==> src/rtl/eth_mac_tx.sv <==
// eth_mac_tx: GMII transmit framer adding preamble/SFD, zero pad, CRC-32 FCS and inter-frame gap.
module eth_mac_tx #(
   parameter int IFG_CYCLES    = 12,
   parameter int MIN_FRAME_LEN = 60
) (
   input  logic       clkIn,
   input  logic       rstBIn,
   input  logic [7:0] dataIn,
   input  logic       validIn,
   input  logic       lastIn,
   output logic       readyOut,
   output logic [7:0] txDataOut,
   output logic       txEnOut,
   output logic       txErrOut,
   output logic       frameDoneOut
);
   typedef enum logic [3:0] {IDLE, PREAMBLE, SFD, DATA, PAD, FCS, ERR, DRAIN, IFG} state_t;
   localparam logic [15:0] MIN_LEN  = 16'(MIN_FRAME_LEN);
   localparam logic [15:0] IFG_LAST = 16'(IFG_CYCLES - 1);
   state_t      state_q;
   logic [15:0] cnt_q, cnt_d, sub_q;
   logic [31:0] crc_q, crc_d;
   logic [7:0]  crc_byte;

   function automatic logic [31:0] crc8(input logic [31:0] c, input logic [7:0] b);
      logic [31:0] r;
      r = c;
      for (int i = 0; i < 8; i++) r = (r >> 1) ^ ((r[0] ^ b[i]) ? 32'hEDB88320 : 32'h0);
      return r;
   endfunction

   assign readyOut = (state_q == DATA) || (state_q == DRAIN);
   // Pad bytes feed zeros into the CRC; only DATA feeds the input byte.
   assign crc_byte = (state_q == DATA) ? dataIn : 8'h00;
   assign crc_d    = crc8(crc_q, crc_byte);
   assign cnt_d    = (cnt_q == 16'hFFFF) ? cnt_q : cnt_q + 16'd1;

   always_ff @(posedge clkIn or negedge rstBIn) begin
      if (!rstBIn) begin
         state_q      <= IDLE;
         cnt_q        <= '0;
         sub_q        <= '0;
         crc_q        <= 32'hFFFFFFFF;
         txDataOut    <= 8'h00;
         txEnOut      <= 1'b0;
         txErrOut     <= 1'b0;
         frameDoneOut <= 1'b0;
      end else begin
         frameDoneOut <= 1'b0;
         txErrOut     <= 1'b0;
         case (state_q)
            IDLE: begin
               txEnOut   <= 1'b0;
               txDataOut <= 8'h00;
               crc_q     <= 32'hFFFFFFFF;
               if (validIn) begin
                  state_q <= PREAMBLE;
                  cnt_q   <= '0;
                  sub_q   <= '0;
               end
            end
            PREAMBLE: begin
               txEnOut   <= 1'b1;
               txDataOut <= 8'h55;
               sub_q     <= (sub_q == 16'd6) ? 16'd0 : sub_q + 16'd1;
               if (sub_q == 16'd6) state_q <= SFD;
            end
            SFD: begin
               txEnOut   <= 1'b1;
               txDataOut <= 8'hD5;
               state_q   <= DATA;
            end
            DATA: begin
               txEnOut <= 1'b1;
               if (validIn) begin
                  txDataOut <= dataIn;
                  crc_q     <= crc_d;
                  cnt_q     <= cnt_d;
                  if (lastIn) state_q <= (cnt_d < MIN_LEN) ? PAD : FCS;
               end else begin
                  // Underflow: hold TX_EN with a filler byte so the error cycle lands inside the frame.
                  txDataOut <= 8'h00;
                  state_q   <= ERR;
               end
            end
            PAD: begin
               txEnOut   <= 1'b1;
               txDataOut <= 8'h00;
               crc_q     <= crc_d;
               cnt_q     <= cnt_d;
               if (cnt_d >= MIN_LEN) state_q <= FCS;
            end
            FCS: begin
               txEnOut   <= 1'b1;
               txDataOut <= ~crc_q[{sub_q[1:0], 3'b000} +: 8];
               sub_q     <= (sub_q == 16'd3) ? 16'd0 : sub_q + 16'd1;
               if (sub_q == 16'd3) begin
                  frameDoneOut <= 1'b1;
                  state_q      <= IFG;
               end
            end
            ERR: begin
               txEnOut   <= 1'b1;
               txErrOut  <= 1'b1;
               txDataOut <= 8'h00;
               state_q   <= DRAIN;
            end
            DRAIN: begin
               txEnOut   <= 1'b0;
               txDataOut <= 8'h00;
               sub_q     <= '0;
               if (validIn && lastIn) state_q <= IFG;
            end
            IFG: begin
               txEnOut   <= 1'b0;
               txDataOut <= 8'h00;
               sub_q     <= (sub_q == IFG_LAST) ? 16'd0 : sub_q + 16'd1;
               if (sub_q == IFG_LAST) state_q <= IDLE;
            end
            default: state_q <= IDLE;
         endcase
      end
   end
endmodule
==> config.mk <==
export PLATFORM = asap7
export DESIGN_NAME = eth_mac_tx
export DESIGN_NICKNAME = d
export VERILOG_FILES = /design/src/rtl/eth_mac_tx.sv
export SDC_FILE = /design/constraint.sdc
export NUM_CORES = 1
export LEC_CHECK = 0
export BUFFER_PORTS_ARGS = -buffer_cell BUFx2_ASAP7_75t_R
export CORE_MARGIN = 1.5
export CORE_UTILIZATION = 30
export CORNER = WC
export CTS_CLUSTER_SIZE = 40
export DETAILED_ROUTE_END_ITERATION = 8
export GPL_TIMING_DRIVEN = 0
export PLACE_DENSITY = 0.58
export SLEW_MARGIN = 0
export SYNTH_ARGS = -nofsm -noshare
export SYNTH_HDL_FRONTEND = slang
export SYNTH_SLANG_ARGS = --single-unit
==> constraint.sdc <==
# times in ps, capacitances in fF
create_clock -name clkIn -period 1440 [get_ports clkIn]
set_input_delay 144 -clock clkIn [delete_from_list [all_inputs] [get_ports clkIn]]
set_output_delay 144 -clock clkIn [all_outputs]
set_load 10 [all_outputs]
== Word-level counts from Yosys, hierarchy flattened ==
Index checks and enable logic that the tools add are counted.
Storage, ports and cells
  output and inout port bits: 12
  bits of input ports: 12
  bits in registers: 79
  logic and storage cells: 99
Cells by class
  equal/unequal tests: 20
  reduce and logical (&&, ||, !) cells: 14
  muxes and demuxes: 35
  magnitude comparators: 2
  add/subtract/negate cells: 2
  shifts and indexed selects: 1
  bitwise gates (word level): 17
Operators with widths (count)
  $mux W32: 9
  $xor A31 B32 Y32: 8
  $mux W16: 6
  $pmux W32 S3: 1
  $pmux W16 S5: 1
  $pmux W16 S3: 1
  $pmux W8 S5: 1
  $pmux W4 S9: 1
  $add A16 B1 Y16 const B: 2
  $mux W4: 8
  $shiftx A32 B6 Y8: 1
  $eq A16 B16 Y1 const B: 1
  $eq A16 B2 Y1 const B: 1
  $eq A16 B3 Y1 const B: 1
  $eq A16 B4 Y1 const B: 1
  $eq A4 B3 Y1 const B: 4
  $ge A16 B6 Y1 const B: 1
  $lt A16 B6 Y1 const B: 1
  $mux W8: 2
  $ne A2 B2 Y1 const B: 6
  $reduce_bool A5 Y1: 2
  $eq A4 B2 Y1 const B: 2
  $not A8 Y8: 1
  $xor A1 B1 Y1: 8
  17 further kinds: 21

== Logic depth before layout (Yosys ltp) ==
  depth in word-level cells: 28
  gate-level depth with buffers: 11
  depth with buffers taken out: 7

== Worst setup path after synthesis ==
OpenSTA, ideal clock, no wires.
  kind: input to register
  start point: input validIn
  end point: register cnt_q[11]
  required time: 1400.4 ps
  buffers on the path: 4
  stages: 10
  path slack: 860.2 ps
  setup time: 39.6 ps
  data arrival time: 540.2 ps
  cells stage by stage: BUFx2 AND5x2 OR2x2 BUFx3 BUFx3 AO21x1 AND2x2 BUFx4f OA21x2 OAI22x1
Between the ends
  cells in the longest elaborated chain, start to end: 2
  elaborated cells on any way between the ends: 3
  classes of those cells: 2 x eq/ne; 1 x reduce/logical
Ends and longest elaborated chain
  start, declared: RTL line 9  | input logic validIn,
  $ne A2 B2 Y1 (no source line)
  $reduce_and A3 Y1 (no source line) (*)
  end signal, assigned: RTL line 78  | cnt_q <= cnt_d;
  end signal, assigned: RTL line 90  | cnt_q <= cnt_d;
  end, declared: RTL line 21  | logic [15:0] cnt_q, cnt_d, sub_q;
Mark *: on every way between the ends. The rest lies on a longest branch, timed or not.
A chain may end at the register's enable or synchronous reset.

== Worst setup path after layout ==
  start point: register state_q[1]
  end point: register crc_q[24]
Between the ends
  cells in the longest elaborated chain, start to end: 15
  elaborated cells on any way between the ends: 29
  classes of those cells: 3 x eq/ne; 9 x mux; 14 x bitwise; 3 x reduce/logical
Ends and longest elaborated chain
  start, declared: RTL line 20  | state_t state_q;
  start signal, assigned: RTL line 79  | if (lastIn) state_q <= (cnt_d < MIN_LEN) ? PAD : FCS;
  $eq A4 B2 Y1: RTL line 34, 51
  $mux W8: RTL line 34  | assign crc_byte = (state_q == DATA) ? dataIn : 8'h00;
  $xor A1 B1 Y1: RTL line 28  | for (int i = 0; i < 8; i++) r = (r >> 1) ^ ((r[0] ^ b[i]) ? 32'hEDB88320 : 32'h0);
  $mux W32: RTL line 28
  $xor A31 B32 Y32 (6 in series): RTL line 28
  $xor A1 B1 Y1: RTL line 28
  $mux W32: RTL line 28
  $xor A31 B32 Y32: RTL line 28
  $mux W32: RTL line 75  | if (validIn) begin
  $pmux W32 S3: RTL line 51  | case (state_q)
  end signal, assigned: RTL line 77  | crc_q <= crc_d;
  end signal, assigned: RTL line 89  | crc_q <= crc_d;
  end, declared: RTL line 22  | logic [31:0] crc_q, crc_d;
Several ways; a longest one is shown, not always the timed one. The select of a mux whose other input is x is not followed.

==> impl_metrics.ini <==
[sta]
fin_skew_ps = 6.488
maxClockFrequency_mhz = 1599
min_period_over_period_pct = 43.42
finalSetupViolations = 0
total_count_of_max_transition_violations_in_the_final_report = 0
rsz0062_at_grt = no
fin_tns_setup_ps = 0
final_critical_path_setup_slack_ps = 814.7
period_minus_slack_ps = 625.3
finalHoldViolCount = 0
timing.slew.headroom_pct = 54.36
timing_worst_slew_pin_value_ps = 146.0

[cts]
cts_resized = 0
clkSinkCount = 79
path_clk_slew_ps = 38
max-clock-path-buffers = 2
tritoncts = done
cts_root_buf = BUFx4_ASAP7_75t_R
cts-buffers-inserted = 9
number_of_hold_buffers_added_after_cts = 0
worst_skew_pair.late_latency_ps = 94
post_cts_repair_setup_buffers = 0
clock_tree.htree_level_count = 3

[global_route]
largest_net_degree_at_the_start_of_global_routing = 36
grt_first_pass_wirelength_mm = 2.671
vias_in_the_first_global_route = 4835
track_usage_pct = 5.677
grt.overflow.total = 0

[pwr]
vdd_ir_drop_max_uv = 1098
power.combinational.fraction_pct = 68.1
power.density_nw_per_um2 = 3382
share_clk_of_total_power_pct = 11.0
power.static_leakage_nw = 926.4
power.share.switching_pct = 44.25
power.internal_mw = 0.1711
switchingPower_mw = 0.1365
finalPower_mw = 0.3085
sequentialPowerShare_pct = 20.9

[floorplan]
dieArea_um2 = 374.7
die_x_um = 19.36
die_h_um = 19.36
initial_core_util_pct = 30.38
number_of_placement_rows = 60
core_area_um2 = 264.2
ios = 24

[logic_synthesis]
sequential_fraction_of_the_synthesis_area_pct = 37.31
synth_seq_cells = 79
area_fraction_of_the_dominant_cell_type_after_synthesis_pct = 37.31
synth_area_per_cell_um2 = 0.1492
synth_area_leader_cell = DFFASRHQNx1_ASAP7_75t_R
synth.yosys.warnings = 1
synthesis.instances = 538
netlist_area_um2 = 80.26
synth_area_leaders = DFFASRHQNx1_ASAP7_75t_R 37%, XNOR2x2_ASAP7_75t_R 13%, AOI22x1_ASAP7_75t_R 5.4%, XOR2x2_ASAP7_75t_R 4.4%, NAND2x1_ASAP7_75t_R 3.7%
ys_types = 40

[routing]
post_drt_wl_per_cell_um = 2.258
final_antenna_net_count = 0
vias = 5591
route.detailed.vias_per_inst = 7.205
drcViolationCount = 0
drt_iter0_drc = 157
wl_mm = 1.752
drtPass1Iterations = 6

[flow_run]
timing.max_cap.violations = 0

[placed_design]
io_buffers = 22
detailedPlacementHpwl_mm = 1.298
finalWeightedCongestion = 0.5411
post-place-ws_ps = 804.2

[layout]
drive_above_1_share_pct = 34.45
layout.nets = 663
final_util_pct = 34.53
insertedDiodeCount = 0
most-common-layout-cells = 79 x DFFASRHQNx1_ASAP7_75t_R, 79 x TIEHIx1_ASAP7_75t_R, 66 x XNOR2x2_ASAP7_75t_R
flow.area_growth_from_synthesis_pct = 13.64

[worst_setup_path]
worst-path-max-fanout = 10
path_class = reg2reg
critical_path_required_ps = 1501
worst_ep_arrival_time_ps = 686
worst_setup_path_end_kind = register
critical_path.startpoint_type = register

[worst_hold_path]
hp-class = in2async

[run_status]
outcome = complete, no violations
## power by group through the flow
stage	combinational, mW	clock (mW)	sequential, mW
2_1_floorplan	0.183	0	0.0640
3_3_place_gp	0.209	0	0.0657
3_5_place_dp	0.209	0	0.0656
4_1_cts	0.210	0.0346	0.0644
5_1_grt	0.219	0.0362	0.0651
6_report	0.210	0.0340	0.0643
## worst max-delay path, cell delays in order (launching register included)
cell and delay, ps:
DFFASRHQNx1_ASAP7_75t_R 129, INVx2_ASAP7_75t_R 52, BUFx2_ASAP7_75t_R 63, AND5x1_ASAP7_75t_R 67
XNOR2x2_ASAP7_75t_R 73, XNOR2x2_ASAP7_75t_R 60, XOR2x2_ASAP7_75t_R 65, XNOR2x2_ASAP7_75t_R 58
AOI22x1_ASAP7_75t_R 22
## kinds of logic (layout without fill, tap and decap cells)
group           after synthesis  after routing  synth area share [%]
compound gates              133            133                 20.11
xor+xnor                     88             88                 17.58
buf+inv                      83            123                 6.213
flops                        79             79                 37.31
other cells                   1             79               0.05450
simple gates                154            154                 18.73
## registers in the layout, summed over array words and instances (netlist names)
name          count
cnt_q            16
txEnOut           1
sub_q            16
txErrOut          1
txDataOut         8
frameDoneOut      1
crc_q            32
state_q           4
## through the flow
stage	hold WS [ps]	std cells	cell area, µm²
6_report	61.93	776	91.21
4_1_cts	58.73	776	91.21
3_3_place_gp	82.15	758	88.78
3_5_place_dp	83.00	760	89.45
2_1_floorplan	80.17	616	83.67
5_1_grt	54.27	776	91.21
## final timing paths
kind | to | slack (ps) | start | depth (start not counted)
max | crc_q[24] | 815 | state_q[1] | 8
min | txDataOut[6] | 62 | rstBIn | 1
max reg2reg | crc_q[24] | 815 | state_q[1] | 8
min reg2reg | crc_q[8] | 82 | crc_q[8] | 1
max in group asynchronous | crc_q[23] | 1253 | rstBIn | 2
min in group clkIn | crc_q[8] | 82 | crc_q[8] | 1
## cell usage after synthesis, drive strengths merged
library cell	count
DFFASRHQN	79
XNOR2	66
INV	49
BUF	34
NAND2	34
AOI22	30
OR4	30
AO21	28
OA211	24
XOR2	22
OAI21	16
AND2	14
AND3	14
OR3	14
AND4	13
AND5	11
NOR2	10
OR2	8
AO32	7
OA21	7
OAI22	7
AOI21	4
AO221	3
AO22	3
NAND3	2
NOR3	2
OR5	2
AO211	1
AOI221	1
OA22	1
OA31	1
TIEHI	1
## final cells by class
class	count	area, µm²
fill	1270	173.0
multi-input combinational	375	45.29
sequential	79	29.95
tap	120	3.499
tie	79	3.455
buffer	34	2.799
timing repair buffer	24	2.274
inverter	49	2.187
clock buffer	14	1.618
clock inverter	2	0.1458
## metal layers
metal	wire (µm)	GRT usage, %
M2	749	14.43
M3	843	10.82
M4	136	1.438
M5	23	1.038
M6	0	0
M7	0	0
Power figures use the tool's default switching activity.
